This run uses the IHP SG13G2 PDK with a modified .lib file. The gates' delay, capacitance and power values were changed, so the results differ from those of the original IHP SG13G2. The other PDK files (.lef, .gds, wire RC) are unchanged.

File: config.mk
export PLATFORM = ihp-sg13g2
export DESIGN_NAME = serial_to_parallel
export DESIGN_NICKNAME = d
export VERILOG_FILES = /design/src/rtl/serial_to_parallel.sv
export SDC_FILE = /design/constraint.sdc
export NUM_CORES = 1
export LEC_CHECK = 0
export BUFFER_PORTS_ARGS = -buffer_cell sg13g2_buf_4
export CAP_MARGIN = 20
export CORE_MARGIN = 22
export CORE_UTILIZATION = 48
export DETAILED_ROUTE_END_ITERATION = 16
export HOLD_SLACK_MARGIN = 0.06
export LIB_FILES = /design/modified/sg13g2_stdcell_typ_1p20V_25C.lib
export PLACE_DENSITY_LB_ADDON = 0.12
export SYNTH_ARGS = -nofsm -noshare
export SYNTH_HDL_FRONTEND = slang
export SYNTH_SLANG_ARGS = --single-unit
export TNS_END_PERCENT = 10
File: constraint.sdc
create_clock -name clk -period 1.95 [get_ports clk]
set_input_delay 0.0975 -clock clk [delete_from_list [all_inputs] [get_ports clk]]
set_output_delay 0.0975 -clock clk [all_outputs]
set_load 0.1 [all_outputs]
File: src/rtl/serial_to_parallel.sv
// Serial-to-parallel receiver: MSB-first bit assembly into a one-entry valid/ready holding register.
// Optional even-parity bit per frame is compiled in with `define SERIAL_TO_PARALLEL_PARITY_EN.
module serial_to_parallel #(
    parameter int DATA_WIDTH = 8
) (
    input  logic                  clk,
    input  logic                  rst,
    input  logic                  rx_enable,
    input  logic                  serial_in,
    output logic [DATA_WIDTH-1:0] parallel_data,
    output logic                  rx_valid,
    input  logic                  rx_ready,
    output logic                  overrun,
    output logic                  frame_err,
    output logic                  parity_err
);

    localparam int COUNT_W = $clog2(DATA_WIDTH);
    localparam logic [COUNT_W-1:0] LAST_BIT = COUNT_W'(DATA_WIDTH - 1);

`ifdef SERIAL_TO_PARALLEL_PARITY_EN
    typedef enum logic [1:0] {IDLE, SHIFT, PARITY} state_t;
`else
    typedef enum logic [1:0] {IDLE, SHIFT} state_t;
`endif

    state_t                state, state_next;
    logic [DATA_WIDTH-1:0] shift_reg, shift_next;
    logic [DATA_WIDTH-1:0] load_word;
    logic [COUNT_W-1:0]    count, count_next;
    logic                  load_req;
    logic                  frame_err_next;
    logic                  parity_err_next;

    always_ff @(posedge clk) begin
        if (rst) begin
            state <= IDLE;
        end else begin
            state <= state_next;
        end
    end

    always_comb begin
        state_next      = state;
        shift_next      = shift_reg;
        count_next      = count;
        load_req        = 1'b0;
        load_word       = shift_reg;
        frame_err_next  = 1'b0;
        parity_err_next = 1'b0;
        case (state)
            IDLE: begin
                if (rx_enable) begin
                    shift_next = {shift_reg[DATA_WIDTH-2:0], serial_in};
                    count_next = COUNT_W'(1);
                    state_next = SHIFT;
                end
            end
            SHIFT: begin
                if (rx_enable) begin
                    shift_next = {shift_reg[DATA_WIDTH-2:0], serial_in};
                    if (count == LAST_BIT) begin
                        count_next = '0;
`ifdef SERIAL_TO_PARALLEL_PARITY_EN
                        state_next = PARITY;
`else
                        load_req   = 1'b1;
                        load_word  = shift_next;
                        state_next = IDLE;
`endif
                    end else begin
                        count_next = count + COUNT_W'(1);
                    end
                end else begin
                    // enable dropped before the last data bit: the partial word is thrown away
                    frame_err_next = 1'b1;
                    shift_next     = '0;
                    count_next     = '0;
                    state_next     = IDLE;
                end
            end
`ifdef SERIAL_TO_PARALLEL_PARITY_EN
            PARITY: begin
                if (rx_enable) begin
                    load_req        = 1'b1;
                    load_word       = shift_reg;
                    parity_err_next = (^shift_reg) ^ serial_in;
                end else begin
                    frame_err_next = 1'b1;
                    shift_next     = '0;
                end
                state_next = IDLE;
            end
`endif
            default: begin
                state_next = IDLE;
            end
        endcase
    end

    always_ff @(posedge clk) begin
        if (rst) begin
            shift_reg     <= '0;
            count         <= '0;
            parallel_data <= '0;
            rx_valid      <= 1'b0;
            overrun       <= 1'b0;
            frame_err     <= 1'b0;
            parity_err    <= 1'b0;
        end else begin
            shift_reg  <= shift_next;
            count      <= count_next;
            frame_err  <= frame_err_next;
            parity_err <= parity_err_next;
            // a pop on the load edge frees the slot, so the new word still lands
            if (load_req) begin
                if (!rx_valid || rx_ready) begin
                    parallel_data <= load_word;
                    rx_valid      <= 1'b1;
                end else begin
                    overrun <= 1'b1;
                end
            end else if (rx_ready) begin
                rx_valid <= 1'b0;
            end
        end
    end

endmodule

File: ihp-sg13g2_excerpts/config.mk
# Some lines of ihp-sg13g2/config.mk
# A value set with ?= is a default, which the design's own settings replace.
export DONT_USE_CELLS += \
sg13g2_lgcp_1 \
sg13g2_sighold \
sg13g2_slgcp_1 \
sg13g2_dfrbp_2
export CORE_MARGIN ?= 17.5
export PLACE_DENSITY ?= 0.65
export MIN_ROUTING_LAYER    ?= Metal2
export MAX_ROUTING_LAYER    ?= Metal5
File: ihp-sg13g2_excerpts/tech.lef
# Some lines of ihp-sg13g2/lef/sg13g2_tech.lef
LAYER Metal1
  TYPE ROUTING ;
  DIRECTION HORIZONTAL ;
  PITCH 0.42 ;
  WIDTH 0.16 ;
END Metal1
LAYER Metal2
  TYPE ROUTING ;
  DIRECTION VERTICAL ;
  PITCH 0.48 ;
  WIDTH 0.20 ;
END Metal2
LAYER Metal3
  TYPE ROUTING ;
  DIRECTION HORIZONTAL ;
  PITCH 0.42 ;
  WIDTH 0.20 ;
END Metal3
LAYER Metal4
  TYPE ROUTING ;
  DIRECTION VERTICAL ;
  PITCH 0.48 ;
  WIDTH 0.20 ;
END Metal4
LAYER Metal5
  TYPE ROUTING ;
  DIRECTION HORIZONTAL ;
  PITCH 0.42 ;
  WIDTH 0.20 ;
END Metal5
# Some lines of ihp-sg13g2/lef/sg13g2_stdcell.lef
SITE CoreSite
  CLASS CORE ;
  SIZE 0.48 BY 3.78 ;
END CoreSite
File: ihp-sg13g2_excerpts/setRC.tcl
# Some lines of ihp-sg13g2/setRC.tcl
# kohm/um and pF/um, for estimates until the routed wires are extracted.
set_layer_rc -layer Metal2 -resistance 2.53519E-03 -capacitance 1.69121E-04
set_layer_rc -layer Metal3 -resistance 1.54329E-03 -capacitance 1.82832E-04
set_layer_rc -layer Metal4 -resistance 6.31424E-04 -capacitance 1.66454E-04
set_layer_rc -layer Metal5 -resistance 6.84051E-04 -capacitance 8.57431E-05
set_wire_rc -signal -resistance 2.07259E-03 -capacitance 1.73072E-04
set_wire_rc -clock -resistance 2.48603E-03 -capacitance 1.44812E-04
File: ihp-sg13g2_excerpts/modified/cells.lib
/* modified .lib (not the original values) */
/* Excerpt of the modified library that the flow read. Cells: for some kinds of gate, the type with
   the most total area after synthesis (run 1). It also covers part of the worst setup path after
   layout (run 1). Delay tables are given for some arcs of that path, cut to the rows and columns
   near its slews and loads. Further tables are examples, with their first few index points only.
   Everything else is left out. */
/* /design/modified/sg13g2_stdcell_typ_1p20V_25C.lib (modified) */
library (sg13g2_stdcell_typ_1p20V_25C) {
  delay_model : table_lookup;
  capacitive_load_unit (1,pf);
  leakage_power_unit : "1pW";
  time_unit : "1ns";
  voltage_unit : "1V";
  nom_voltage : 1.2;
  power_lut_template (POWER_7x7ds1) {
    variable_1 : input_transition_time;
    variable_2 : total_output_net_capacitance;
  }
  lu_table_template (TIMING_DELAY_7x7ds1) {
    variable_1 : input_net_transition;
    variable_2 : total_output_net_capacitance;
  }
  power_lut_template (passive_POWER_7x1ds1) {
    variable_1 : input_transition_time;
  }
  cell (sg13g2_a21oi_1) {
    area : 9.072;
    cell_leakage_power : 162.557;
    pin (Y) {
      direction : "output";
      function : "!((A1*A2)+B1)";
      timing () {
        related_pin : "A1";
        timing_sense : negative_unate;
        timing_type : combinational;
        cell_rise (TIMING_DELAY_7x7ds1) {
          index_1 ("0.0186, 0.0966");
          index_2 ("0.001, 0.0234, 0.039");
          values ( \
            "0.0295534, 0.112583, 0.169304", \
            "0.0457681, 0.133032, 0.19002" \
          );
        }
      }
    }
    pin (A1) {
      direction : "input";
      capacitance : 0.0030742;
    }
    pin (A2) {
      direction : "input";
      capacitance : 0.00311048;
    }
    pin (B1) {
      direction : "input";
      capacitance : 0.00293586;
    }
  }
  cell (sg13g2_and4_1) {
    area : 14.5152;
    cell_leakage_power : 115.451;
    pin (X) {
      direction : "output";
      function : "(A*B*C*D)";
      timing () {
        related_pin : "A";
        timing_sense : positive_unate;
        timing_type : combinational;
        cell_rise (TIMING_DELAY_7x7ds1) {
          index_1 ("0.0186, 0.0966, 0.174");
          index_2 ("0.001, 0.0234");
          values ( \
            "0.0933021, 0.161253", \
            "0.117965, 0.186479", \
            "0.138108, 0.207374" \
          );
        }
      }
    }
    pin (A) {
      direction : "input";
      capacitance : 0.0020143;
    }
    pin (B) {
      direction : "input";
      capacitance : 0.00212142;
    }
    pin (C) {
      direction : "input";
      capacitance : 0.00211751;
    }
    pin (D) {
      direction : "input";
      capacitance : 0.00212428;
    }
  }
  cell (sg13g2_buf_1) {
    area : 7.2576;
    cell_leakage_power : 83.8409;
    pin (X) {
      direction : "output";
      function : "A";
      timing () {
        related_pin : "A";
        timing_sense : positive_unate;
        timing_type : combinational;
        cell_rise (TIMING_DELAY_7x7ds1) {
          index_1 ("0.0186, 0.0966, 0.174, 0.3294");
          index_2 ("0.0234, 0.039, 0.0648");
          values ( \
            "0.0899457, 0.123935, 0.180039", \
            "0.116398, 0.150443, 0.206458", \
            "0.133208, 0.167188, 0.223298", \
            "0.158109, 0.192025, 0.247882" \
          );
        }
      }
    }
    pin (A) {
      direction : "input";
      capacitance : 0.00162964;
    }
  }
  cell (sg13g2_buf_4) {
    area : 14.5152;
    pin (X) {
      direction : "output";
      function : "A";
      timing () {
        related_pin : "A";
        timing_sense : positive_unate;
        timing_type : combinational;
        cell_rise (TIMING_DELAY_7x7ds1) {
          index_1 ("0.0186, 0.0966, 0.174");
          index_2 ("0.001, 0.0936");
          values ( \
            "0.0552729, 0.114248", \
            "0.0877984, 0.147696", \
            "0.110814, 0.172641" \
          );
        }
      }
    }
    pin (A) {
      direction : "input";
      capacitance : 0.00266555;
    }
  }
  cell (sg13g2_dfrbpq_1) {
    area : 48.9888;
    cell_leakage_power : 525.831;
    pin (Q) {
      direction : "output";
      function : "IQ";
      timing () {
        related_pin : "CLK";
        timing_sense : non_unate;
        timing_type : rising_edge;
        cell_rise (TIMING_DELAY_7x7ds1) {
          index_1 ("0.0186, 0.0966, 0.174");
          index_2 ("0.001, 0.0234, 0.039");
          values ( \
            "0.142244, 0.201616, 0.241034", \
            "0.176434, 0.236329, 0.275852", \
            "0.199792, 0.259578, 0.299091" \
          );
        }
      }
    }
    pin (CLK) {
      direction : "input";
      capacitance : 0.00207726;
      internal_power () {
        rise_power (passive_POWER_7x1ds1) {
          index_1 ("0.0186, 0.0966, 0.174");
          values ( \
            "0.0152446, 0.0147115, 0.0147479" \
          );
        }
      }
    }
    pin (D) {
      direction : "input";
      capacitance : 0.00106471;
    }
    pin (RESET_B) {
      direction : "input";
      capacitance : 0.00381499;
    }
    ff (IQ,IQN) {
      clear : "RESET_B'";
      clocked_on : "CLK";
      next_state : "D";
    }
  }
  cell (sg13g2_dlygate4sd3_1) {
    area : 16.3296;
    pin (X) {
      direction : "output";
      function : "A";
      timing () {
        related_pin : "A";
        timing_sense : positive_unate;
        timing_type : combinational;
        cell_rise (TIMING_DELAY_7x7ds1) {
          index_1 ("0.0186, 0.0966, 0.174");
          index_2 ("0.001, 0.0234");
          values ( \
            "0.26914, 0.329905", \
            "0.300822, 0.361617", \
            "0.324226, 0.384956" \
          );
        }
      }
    }
    pin (A) {
      direction : "input";
      capacitance : 0.00108126;
    }
  }
  cell (sg13g2_inv_1) {
    area : 5.4432;
    cell_leakage_power : 73.0837;
    pin (Y) {
      direction : "output";
      function : "!(A)";
      timing () {
        related_pin : "A";
        timing_sense : negative_unate;
        timing_type : combinational;
        cell_rise (TIMING_DELAY_7x7ds1) {
          index_1 ("0.0186, 0.0966, 0.174");
          index_2 ("0.001, 0.0234, 0.039");
          values ( \
            "0.0178913, 0.0738603, 0.111479", \
            "0.0346551, 0.11082, 0.149938", \
            "0.0430296, 0.140096, 0.183776" \
          );
        }
      }
    }
    pin (A) {
      direction : "input";
      capacitance : 0.00278143;
    }
  }
  cell (sg13g2_mux2_1) {
    area : 18.144;
    cell_leakage_power : 278.363;
    pin (X) {
      direction : "output";
      function : "(!S*A0)+(S*A1)";
      timing () {
        related_pin : "A0";
        timing_sense : positive_unate;
        timing_type : combinational;
        cell_fall (TIMING_DELAY_7x7ds1) {
          index_1 ("0.0186, 0.0966, 0.174");
          index_2 ("0.001, 0.0234, 0.039");
          values ( \
            "0.0583112, 0.10297, 0.125456", \
            "0.0772698, 0.122582, 0.145181", \
            "0.0916326, 0.138306, 0.161083" \
          );
        }
      }
      internal_power () {
        related_pin : "S";
        rise_power (POWER_7x7ds1) {
          index_1 ("0.0186, 0.0966");
          index_2 ("0.001, 0.0234");
          values ( \
            "0.008986, 0.0093628", \
            "0.00889558, 0.00925326" \
          );
        }
      }
    }
    pin (A0) {
      direction : "input";
      capacitance : 0.00225225;
    }
    pin (A1) {
      direction : "input";
      capacitance : 0.00233653;
    }
    pin (S) {
      direction : "input";
      capacitance : 0.00409075;
    }
  }
  cell (sg13g2_nand3b_1) {
    area : 12.7008;
    cell_leakage_power : 113;
    pin (Y) {
      direction : "output";
      function : "!(!A_N*B*C)";
      timing () {
        related_pin : "A_N";
        timing_sense : positive_unate;
        timing_type : combinational;
        cell_rise (TIMING_DELAY_7x7ds1) {
          index_1 ("0.0186, 0.0966");
          index_2 ("0.001, 0.0234");
          values ( \
            "0.0312975, 0.068115", \
            "0.0503578, 0.087536" \
          );
        }
      }
    }
    pin (A_N) {
      direction : "input";
      capacitance : 0.00220033;
    }
    pin (B) {
      direction : "input";
      capacitance : 0.00294336;
    }
    pin (C) {
      direction : "input";
      capacitance : 0.00295994;
    }
  }
  cell (sg13g2_nor2b_1) {
    area : 9.072;
    cell_leakage_power : 173.243;
    pin (Y) {
      direction : "output";
      function : "!(A+!B_N)";
      timing () {
        related_pin : "A";
        timing_sense : negative_unate;
        timing_type : combinational;
        cell_fall (TIMING_DELAY_7x7ds1) {
          index_1 ("0.0186, 0.0966, 0.174");
          index_2 ("0.001, 0.0234, 0.039");
          values ( \
            "0.0142122, 0.0479131, 0.0703372", \
            "0.0280015, 0.0778622, 0.102234", \
            "0.0354128, 0.100198, 0.128812" \
          );
        }
      }
      internal_power () {
        related_pin : "B_N";
        rise_power (POWER_7x7ds1) {
          index_1 ("0.0186, 0.0966, 0.174");
          index_2 ("0.001, 0.0234");
          values ( \
            "0.00637413, 0.00661847", \
            "0.00622858, 0.00654134", \
            "0.00617986, 0.00646713" \
          );
        }
      }
    }
    pin (A) {
      direction : "input";
      capacitance : 0.00306965;
    }
    pin (B_N) {
      direction : "input";
      capacitance : 0.00237923;
    }
  }
  cell (sg13g2_o21ai_1) {
    area : 9.072;
    cell_leakage_power : 157.034;
    pin (Y) {
      direction : "output";
      function : "!((A1+A2)*B1)";
      timing () {
        related_pin : "A1";
        timing_sense : negative_unate;
        timing_type : combinational;
        cell_rise (TIMING_DELAY_7x7ds1) {
          index_1 ("0.0186, 0.0966, 0.174");
          index_2 ("0.001, 0.0234");
          values ( \
            "0.0474575, 0.158775", \
            "0.0676973, 0.181783", \
            "0.0808576, 0.201473" \
          );
        }
      }
    }
    pin (A1) {
      direction : "input";
      capacitance : 0.00249495;
    }
    pin (A2) {
      direction : "input";
      capacitance : 0.00247204;
    }
    pin (B1) {
      direction : "input";
      capacitance : 0.00237513;
    }
  }
  cell (sg13g2_tiehi) {
    area : 7.2576;
    cell_leakage_power : 74.3246;
    pin (L_HI) {
      direction : "output";
      function : "1";
    }
  }
  cell (sg13g2_xor2_1) {
    area : 14.5152;
    cell_leakage_power : 138.613;
    pin (X) {
      direction : "output";
      function : "(A^B)";
      timing () {
        related_pin : "A";
        timing_sense : non_unate;
        timing_type : combinational;
        cell_rise (TIMING_DELAY_7x7ds1) {
          index_1 ("0.0186, 0.0966, 0.174");
          index_2 ("0.001, 0.0234, 0.039");
          values ( \
            "0.035823, 0.116307, 0.17143", \
            "0.0532772, 0.136498, 0.1918", \
            "0.0639585, 0.153494, 0.20926" \
          );
        }
      }
    }
    pin (A) {
      direction : "input";
      capacitance : 0.00608999;
    }
    pin (B) {
      direction : "input";
      capacitance : 0.00544375;
    }
  }
}
(results with the modified .lib)
Word level (Yosys, flattened, before mapping)

Cells that the tools add are included.

Register bits: 24

$add $sub $neg: 1
Equal/unequal tests: 5
Multiplexer cells: 21
Bitwise logic cells: 2
Reduce and logical (&&, ||, !) cells: 11

Operators by type and width:

| kind                                                             | count |
|---|---|
| 8-bit two-way mux                                                | 5 |
| 8-bit case mux with 2 select lines                               | 1 |
| 2-bit AND reduction                                              | 5 |
| 3-bit two-way mux                                                | 3 |
| 1-bit two-way mux                                                | 7 |
| 2-bit two-way mux                                                | 3 |
| 3-bit case mux with 2 select lines                               | 1 |
| 2-bit case mux with 2 select lines                               | 1 |
| 2-bit nonzero test                                               | 2 |
| 3-bit by 1-bit adder with 3-bit output (second input constant)   | 1 |
| 3-bit == test (second input constant)                            | 1 |
| 3-bit != test (second input constant)                            | 1 |
| 2-bit by 1-bit == test with 1-bit output (second input constant) | 1 |
| 2-bit zero test                                                  | 1 |
| 2-bit by 1-bit != test with 1-bit output (second input constant) | 1 |
| 2-bit != test (second input constant)                            | 1 |
| 1-bit NOT                                                        | 2 |
| 2-bit OR reduction                                               | 1 |
| 1-bit zero test                                                  | 1 |
| 1-bit logical OR                                                 | 1 |

Depth between registers and ports, before layout

Gate-level depths: netlist (run 1).

Word-level depth: 6
Mapped depth: 4
Depth with buffers taken out: 3

Worst setup path before layout (run 1)

OpenSTA, ideal clock, no wires.

Path kind: reg2reg
From: register rx_valid
To: register parallel_data[0]
Library setup time: 0.106 ns
Data arrival time: 0.737 ns
Data required time: 1.844 ns
Setup slack: 1.107 ns
Stages on the path, launching flop included: 4
Path buffers: 0
Clock period less this slack: 0.843 ns
Cell sequence: dfrbpq_1 -> nor2b_1 -> nor4_2 -> mux2_1

Longest elaborated chain between the ends: 3

Ends and longest elaborated chain:

| element                              | line | source |
|---|---|---|
| start: declaration                   | 11   | `output logic rx_valid,` |
| start signal: assignment             | 106  | `rx_valid <= 1'b0;` |
| start signal: assignment             | 119  | `rx_valid <= 1'b1;` |
| start signal: assignment             | 124  | `rx_valid <= 1'b0;` |
| 1-bit zero test                      | 117  | `if (!rx_valid \|\| rx_ready) begin` |
| 1-bit logical OR                     | 117  |  |
| 2-bit AND reduction (no source line) | -    |  |
| end signal: assignment               | 118  | `parallel_data <= load_word;` |
| end: declaration                     | 10   | `output logic [DATA_WIDTH-1:0] parallel_data,` |

Every way passes these cells.
A chain may end at the register's enable or synchronous reset.

The excerpt's cells in the synthesized netlist (run 1)

Instances and area:

| cell type                    | count | area (um^2) |
|---|---|---|
| dfrbpq_1                     | 22    | 1,077.8 |
| mux2_1                       | 9     | 163.3 |
| nor2b_1                      | 17    | 154.2 |
| nand3b_1                     | 10    | 127.0 |
| a21oi_1                      | 10    | 90.7 |
| buf_1                        | 8     | 58.1 |
| xor2_1                       | 2     | 29.0 |
| and4_1                       | 1     | 14.5 |
| inv_1                        | 2     | 10.9 |
| o21ai_1                      | 1     | 9.1 |
| tiehi                        | 1     | 7.3 |
| types not in the excerpt (9) | 19    | 179.6 |
| all cells                    | 102   | 1,921.4 |

Worst setup path after layout (run 1), arc by arc

Loads are pin plus wire capacitance. Wire resistance can move a delay away from a plain table lookup.

Path kind: in2reg
Arrival at the input port: 0.0975 ns

Arc by arc:

| cell type     | pins    | edges        | wire delay to the input (ns) | input slew (ns) | fanout | load capacitance (pF) | cell delay (ns) |
|---|---|---|---|---|---|---|---|
| dlygate4sd3_1 | A to X  | rise to rise | 0.0000                       | 0.0000          | 1      | 0.0037                | 0.2690 |
| buf_4         | A to X  | rise to rise | 0.0000                       | 0.0289          | 7      | 0.0285                | 0.0770 |
| buf_1         | A to X  | rise to rise | 0.0004                       | 0.0343          | 6      | 0.0257                | 0.1000 |
| buf_1         | A to X  | rise to rise | 0.0003                       | 0.0864          | 8      | 0.0345                | 0.1370 |
| buf_1         | A to X  | rise to rise | 0.0003                       | 0.1141          | 6      | 0.0238                | 0.1211 |
| nor2b_1       | A to Y  | rise to fall | 0.0002                       | 0.0809          | 1      | 0.0031                | 0.0295 |
| mux2_1        | A0 to X | fall to fall | 0.0000                       | 0.0187          | 1      | 0.0022                | 0.0608 |

Data arrival time: 0.8932 ns
Data required time: 1.9802 ns
Setup slack: 1.0870 ns

(results with the modified .lib)
==> results of run 1 <==
power by group:
| part | internal, mW | total [mW] | switching (mW) |
|---|---|---|---|
| registers | 0.848 | 0.850 | 0.00241 |
| clock network | 0.0968 | 0.176 | 0.0791 |
| logic | 0.0209 | 0.0450 | 0.0241 |
through the flow:
step / utilization / std cells
global placement: 0.596 / 137
floorplan: - / 123
detailed placement: 0.596 / 137
CTS: 0.613 / 144
finish: 0.617 / 145
global route: 0.617 / 145
worst register-to-register path: cells and delay by family, from the launching register on:
family           cells  stage delay, ns
flip-flops           1            0.20
multiplexers         1            0.13
AND/OR/NAND/NOR      2            0.32
worst paths after layout:
kind                                    from          endpoint  slack, ns  cells after the start
worst min register to register  shift_reg[4]      shift_reg[5]       0.24                      2
worst min-delay path               serial_in      shift_reg[0]       0.08                      3
worst max-delay path                     rst  parallel_data[7]       1.09                      7
worst max register to register      count[0]  parallel_data[7]       1.19                      3
layout by cell type, fill, tap and decap left out, types with 3 or more instances in the layout:
cell type / n
buf_2: 7
tiehi: 22
mux2_1: 9
nor2b_1: 17
dfrbpq_1: 22
nor2_1: 3
nand3b_1: 10
buf_1: 8
buf_4: 15
nand2_1: 8
a21oi_1: 10
layout make-up:
cell class              count  area [um2]
flip-flops and latches     22        1080
clock buffers               7        63.5
repair buffers             24         292
multi-input cells          67         737
tie cells                  23         167
fillers                   187        1460
inverters                   2        10.9
routing by layer:
metal	wire length, um	share of wire	up-vias	track usage
Metal1	-	-	414	-
Metal2	1500	0.54	307	0.104
Metal3	1190	0.43	10	0.0588
Metal4	64	0.023	0	0
Metal5	0	0	-	0
cell usage after synthesis, drive strengths merged:
| master | instances |
|---|---|
| a21oi | 10 |
| and2 | 1 |
| and4 | 1 |
| buf | 9 |
| dfrbpq | 22 |
| inv | 2 |
| mux2 | 9 |
| nand2 | 9 |
| nand3 | 2 |
| nand3b | 10 |
| nor2 | 3 |
| nor2b | 17 |
| nor3 | 1 |
| nor4 | 1 |
| o21ai | 1 |
| tiehi | 1 |
| tielo | 1 |
| xor2 | 2 |
cell families after synthesis:
| family | share of synthesized area |
|---|---|
| AO/OA/AOI/OAI | 0.0519 |
| XOR/XNOR | 0.0151 |
| other | 0.00755 |
| buffers and inverters | 0.0482 |
| multiplexers | 0.0850 |
| AND/OR/NAND/NOR | 0.231 |
| flip-flops | 0.561 |
==> flow_summary.yaml, run 1 <==
clock_network:
  cts_buffer_depth: 2
  clock_latency_ns: 0.14
  postCtsHoldBufs: 0
  cts-root-buf: "buf_2"
  cts_setup_buffers: 0
  htreeDepth: 2
  cts_sinks: 22
  cts_buffers: 5
  cts_resized: 0
  cts_tree: "done"
  clkTransAtPathRegs_ns: 0.05
global_route:
  grt_pass1_vias: 779
  grt_util_all_layers: 0.0392
  grt_max_degree: 9
  antenna_found_initial: 0
  grt_pass1_wl_um: 4720
  grt.overflow.total: 0
routing:
  drt-initial-drc-count: 38
  wire_per_inst_um: 19.0
  vias_per_cell: 5.04
  wirelength_um: 2760
  vias: 731
  drtPass1Iterations: 4
  drc: 0
  drtAntennaViolNets: 0
floorplanning:
  die_h_um: 107
  taps: 0
  fp.dieW_um: 107
  num_rows: 16
  dieArea_um2: 11500
  core-area_um2: 3800
  initial_core_util: 0.505
  io_pins: 17
worst_setup_path:
  crit_path_frequent_cell: "buf_1"
  path_cells: "dlygate4sd3_1, buf_4, buf_1, buf_1, buf_1, nor2b_1, mux2_1"
  critPathRequiredTime_ns: 1.98
  crit_path_max_fanout: 8
  critPathKind: "in -> reg"
  max_stage_delay_ns: 0.27
  slowest_stage: "dlygate4sd3_1"
  arrival_ns: 0.89
  cpLargestDelayFamily: "buffers and inverters"
  start_kind: "primary input"
  critPathBufInv: 5
  endpoint_kind: "register"
synthesis:
  synth_top_area_cell: "dfrbpq_1"
  avgSynthCellArea_um2: 18.8
  syn_area_um2: 1920
  ys_top_cells_by_area: "dfrbpq_1 56%, mux2_1 8.5%, nor2b_1 8.0%"
  synth_warnings: 1
  netlist_instances: 102
  synthDistinctLibCells: 20
  synth_top_cell_area_share: 0.561
  synth_seq_area_share: 0.561
  synth.ff_latch_count: 22
final_layout:
  area_delta_synth_final_pct: 22.2
  antenna_cells: 0
  drive_gt1_frac: 0.166
  final_cell_area_um2: 2350
  largest_reg_flops: 8
  layout.nets: 150
sta:
  slew_viol_final: 0
  worst_slew_margin_rel: 0.884
  setup_ws_ns: 1.09
  fanout_violations: 0
  setup_viol: 0
  skew_ns: 0.00856
  rsz0062_at_grt: "no"
  finalHoldViolCount: 0
  fmax_mhz: 1160
  worstMarginPinSlew_ns: 0.292
  timing.hold.ws_ns: 0.0789
  min_period_ns: 0.863
  setup_tns_ns: 0
  fin_crit_sh: 0.443
hold_path:
  hold_class: "in -> reg"
pwr:
  p_leak_nw: 126
  powerDensity_nw_per_um2: 456
  p_total_mw: 1.07
  max-vdd-ir-drop_uv: 3890
placed_design:
  place_ws_ns: 1.19
  dpl_cell_area_um2: 2270
  hpwl_um: 2090
  io_buffer_count: 15
  finalWeightedCongestion: 0.499
flow_run:
  maxCapViolCount: 0
status:
  outcome: "complete, no violations"
Note: power is estimated with default switching activity, not from simulation.
==> inputs of run 2 (changes only) <==
clock period = 0.9 ns   (was 1.95 ns; I/O delays follow)
(results with the modified .lib)
==> flow_summary.yaml, run 2 (synthesis results as in run 1) <==
final_layout:
  layout.nets: 155
  fin_cells: 150
  drive_gt1_frac: 0.160
  area_delta_synth_final_pct: 25.5
  largest_reg_flops: 8
  final_cell_area_um2: 2410
  antenna_cells: 0
  layout_common_cells: "22 x dfrbpq_1, 22 x tiehi, 17 x nor2b_1"
pwr:
  p_switching_mw: 0.228
  p_leak_nw: 118
  combPwrFrac: 0.047
  sw_frac_of_total: 0.0977
  powerDensity_nw_per_um2: 967
  p_total_mw: 2.33
  max-vdd-ir-drop_uv: 4820
  seqPwrFrac: 0.791
  p_int_mw: 2.10
  p_clk_frac: 0.162
sta:
  setup_tns_ns: 0
  fmax_mhz: 1240
  slew_viol_final: 0
  skew_ns: 0.00707
  setup_ws_ns: 0.0921
  min_period_ns: 0.808
  worstMarginPinSlew_ns: 0.135
  fanout_violations: 0
  fin_crit_sh: 0.898
  rsz0062_at_grt: "no"
  setup_viol: 0
  worst_slew_margin_rel: 0.946
  finalHoldViolCount: 0
floorplanning:
  num_rows: 16
  fp.dieW_um: 107
  taps: 0
  die_h_um: 107
  core-area_um2: 3800
  io_pins: 17
  dieArea_um2: 11500
  initial_core_util: 0.505
clock_network:
  cts_buffers: 5
  cts_sinks: 22
  cts-root-buf: "buf_2"
  clock_latency_ns: 0.14
  cts_buffer_depth: 2
  htreeDepth: 2
  clkTransAtPathRegs_ns: 0.04
  cts_resized: 0
  cts_tree: "done"
  cts_setup_buffers: 0
routing:
  metal2_length_um: 1520
  drtAntennaViolNets: 0
  wl_metal4_um: 31
  drt-initial-drc-count: 43
  vias: 744
  wirelength_um: 2720
  drtPass1Iterations: 4
  vias_per_cell: 4.96
  drc: 0
  dr_wl_metal3_um: 1180
  wire_per_inst_um: 18.1
worst_setup_path:
  r2r_start: "count[0]"
  endpoint_kind: "register"
  ff2ff_path_depth: 4
  critPathKind: "in -> reg"
  r2r_slack_ns: 0.17
  start_kind: "primary input"
  critPathRequiredTime_ns: 0.94
  crit_path_max_fanout: 7
  worstReg2RegEnd: "parallel_data[1]"
  arrival_ns: 0.84
placed_design:
  hpwl_um: 2080
  dpl_cell_area_um2: 2280
  place_ws_ns: 0.178
  finalWeightedCongestion: 0.495
  io_buffer_count: 15
  dp_cells: 139
hold_path:
  holdPathStages: 2
  holdPathEnd: "shift_reg[3]"
  min_from: "shift_reg[2]"
  hold_class: "reg -> reg"
flow_run:
  maxCapViolCount: 0
global_route:
  grt_util_all_layers: 0.0378
  grt_max_degree: 8
  grt.overflow.total: 0
  grt_pass1_wl_um: 4570
  grt_pass1_vias: 814
  antenna_found_initial: 0
status:
  outcome: "complete, no violations"
## run 2: critical path, stage by stage
cell           delay [ns]
dlygate4sd3_1        0.27
buf_4                0.08
inv_1                0.08
nor4_2               0.11
buf_1                0.15
mux2_1               0.11
## run 2: power by group through the flow
stage / Clock, mW / Combinational, mW / Sequential (mW)
floorplan: 0 / 0.0697 / 1.87
global placement: 0 / 0.0917 / 1.87
detailed placement: 0 / 0.0924 / 1.87
CTS: 0.399 / 0.107 / 1.84
global route: 0.427 / 0.118 / 1.84
finish: 0.378 / 0.108 / 1.84
## run 2: through the flow
stage	hold slack [ns]	utilization
floorplan	0.117	-
global placement	0.167	0.600
detailed placement	0.168	0.600
CTS	0.243	0.634
global route	0.252	0.634
finish	0.242	0.634
## run 2: how the worst max path moves through the flow
stage,start,endpoint,slack [ns],depth (start not counted)
after global placement,count[1],parallel_data[0],0.20,4
after CTS,rx_enable,parallel_data[1],0.09,6
after floorplan,rx_valid,parallel_data[0],0.06,3
after detailed placement,count[1],parallel_data[1],0.18,4
final,rx_enable,parallel_data[1],0.09,6
after global routing,rx_enable,parallel_data[1],0.05,6
## run 2: per-layer routing
layer,vias up,share of wire,global-route usage
Metal1,428,-,-
Metal2,310,0.56,0.0935
Metal3,6,0.43,0.0617
Metal4,0,0.011,0
Metal5,-,0,0
## run 2: area by class of cell
cell class,instances,area [um2]
fillers,197,1390
flip-flops and latches,22,1080
multi-input cells,67,737
repair buffers,29,356
tie cells,23,167
clock buffers,7,63.5
inverters,2,10.9
## run 2: timing repair
| action | 4_1_cts | 5_1_grt |
|---|---|---|
| endpoints found under the hold margin | 5 | 0 |
| setup endpoints to repair | 0 | 0 |
| hold buffers | 4 | 0 |
==> inputs of run 3 (changes only) <==
MAX_ROUTING_LAYER = Metal4   (was not set)
SLEW_MARGIN = 20   (was not set)
(results with the modified .lib)
==> flow_summary.yaml, run 3 (synthesis results as in run 1) <==
status:
  outcome: "complete, no violations"
global_route:
  grtUsagemetal2: 0.0949
  antenna_found_initial: 0
  grt.overflow.total: 0
  grtUsagemetal4: 0
  metal3_usage: 0.0617
  grt_max_degree: 8
  busiest_layer: "Metal2"
  grt_pass1_vias: 819
  grt_util_all_layers: 0.0532
  grt_pass1_wl_um: 4570
sta:
  setup_viol: 0
  finalHoldViolCount: 0
  worstMarginPinSlew_ns: 0.136
  slew_viol_final: 0
  fin_crit_sh: 0.897
  fanout_violations: 0
  skew_ns: 0.00715
  setup_tns_ns: 0
  fmax_mhz: 1240
  rsz0062_at_grt: "no"
  worst_slew_margin_rel: 0.946
  min_period_ns: 0.807
floorplanning:
  dieArea_um2: 11500
  core-area_um2: 3800
  fp.dieW_um: 107
  io_pins: 17
  initial_core_util: 0.505
  die_h_um: 107
  taps: 0
  num_rows: 16
placed_design:
  io_buffer_count: 15
  finalWeightedCongestion: 0.610
  hpwl_um: 2080
  dp_cells: 139
hold_path:
  hold_class: "reg -> reg"
final_layout:
  drive_gt1_frac: 0.160
  multi_input_area_um2: 737
  antenna_cells: 0
  regArea_um2: 1080
  layout.nets: 155
  fin_cells: 150
  layout_common_cells: "22 x dfrbpq_1, 22 x tiehi, 17 x nor2b_1"
  largest_reg_flops: 8
  n_fill_cell: 197
  area_delta_synth_final_pct: 25.5
worst_setup_path:
  endpoint_kind: "register"
  arrival_ns: 0.85
  critPathKind: "in -> reg"
  critPathRequiredTime_ns: 0.94
  crit_path_max_fanout: 7
  start_kind: "primary input"
pwr:
  combPwrFrac: 0.046
  p_clk_frac: 0.164
  seqPwrFrac: 0.790
  powerDensity_nw_per_um2: 968
  sw_frac_of_total: 0.0991
  p_leak_nw: 118
  max-vdd-ir-drop_uv: 4850
  p_switching_mw: 0.231
  p_total_mw: 2.33
  p_int_mw: 2.10
clock_network:
  clkTransAtPathRegs_ns: 0.04
  cts_resized: 0
  clock_latency_ns: 0.14
  cts_sinks: 22
  cts-root-buf: "buf_2"
  cts_setup_buffers: 0
  cts_buffer_depth: 2
  cts_buffers: 5
  cts_tree: "done"
  htreeDepth: 2
routing:
  vias: 750
  drtPass1Iterations: 4
  drtAntennaViolNets: 0
  wirelength_um: 2750
  drt-initial-drc-count: 35
  wire_per_inst_um: 18.3
  drc: 0
  vias_per_cell: 5.00
flow_run:
  maxCapViolCount: 0
run 3: per-layer routing:
metal | wire, um | part of all wire
Metal4 | 33 | 0.012
Metal3 | 1180 | 0.43
Metal2 | 1540 | 0.56
Metal5 | 0 | 0
run 3: metrics by stage:
stage                     setup slack (ns)  cell area, um2   util  hold WS [ns]
after floorplan                     0.0568            2070      -         0.117
after global placement               0.197            2280  0.600         0.167
after detailed placement             0.178            2280  0.600         0.168
after CTS                           0.0866            2410  0.634         0.243
after global routing                0.0556            2410  0.634         0.252
final                               0.0926            2410  0.634         0.242
run 3: worst max-delay path, stage by stage:
cell and delay, ns:
dlygate4sd3_1 0.27, buf_4 0.08, inv_1 0.08, nor4_2 0.11, buf_1 0.15, mux2_1 0.11
run 3: repair_timing:
action,4_1_cts,5_1_grt
hold endpoints to repair,5,0
endpoints found under the setup margin,0,0
hold buffers,4,0
run 3: power by group through the flow:
stage	combinational [mW]	sequential, mW	clock, mW
2_1_floorplan	0.0697	1.87	0
3_3_place_gp	0.0917	1.87	0
3_5_place_dp	0.0924	1.87	0
4_1_cts	0.107	1.84	0.399
5_1_grt	0.118	1.84	0.429
6_report	0.109	1.84	0.382
run 3: cell type report:
class	count	share of cell area
clock buffer	7	0.0263
inverter	2	0.00451
multi-input combinational	67	0.305
sequential	22	0.447
timing repair buffer	29	0.147
tie	23	0.0692
run 3: path summary, 6_finish.rpt:
kind / to / slack [ns] / from / cells after the start
max: parallel_data[1] / 0.09 / rx_enable / 6
min: shift_reg[3] / 0.24 / shift_reg[2] / 2
max reg2reg: parallel_data[1] / 0.17 / count[0] / 4
min reg2reg: shift_reg[3] / 0.24 / shift_reg[2] / 2
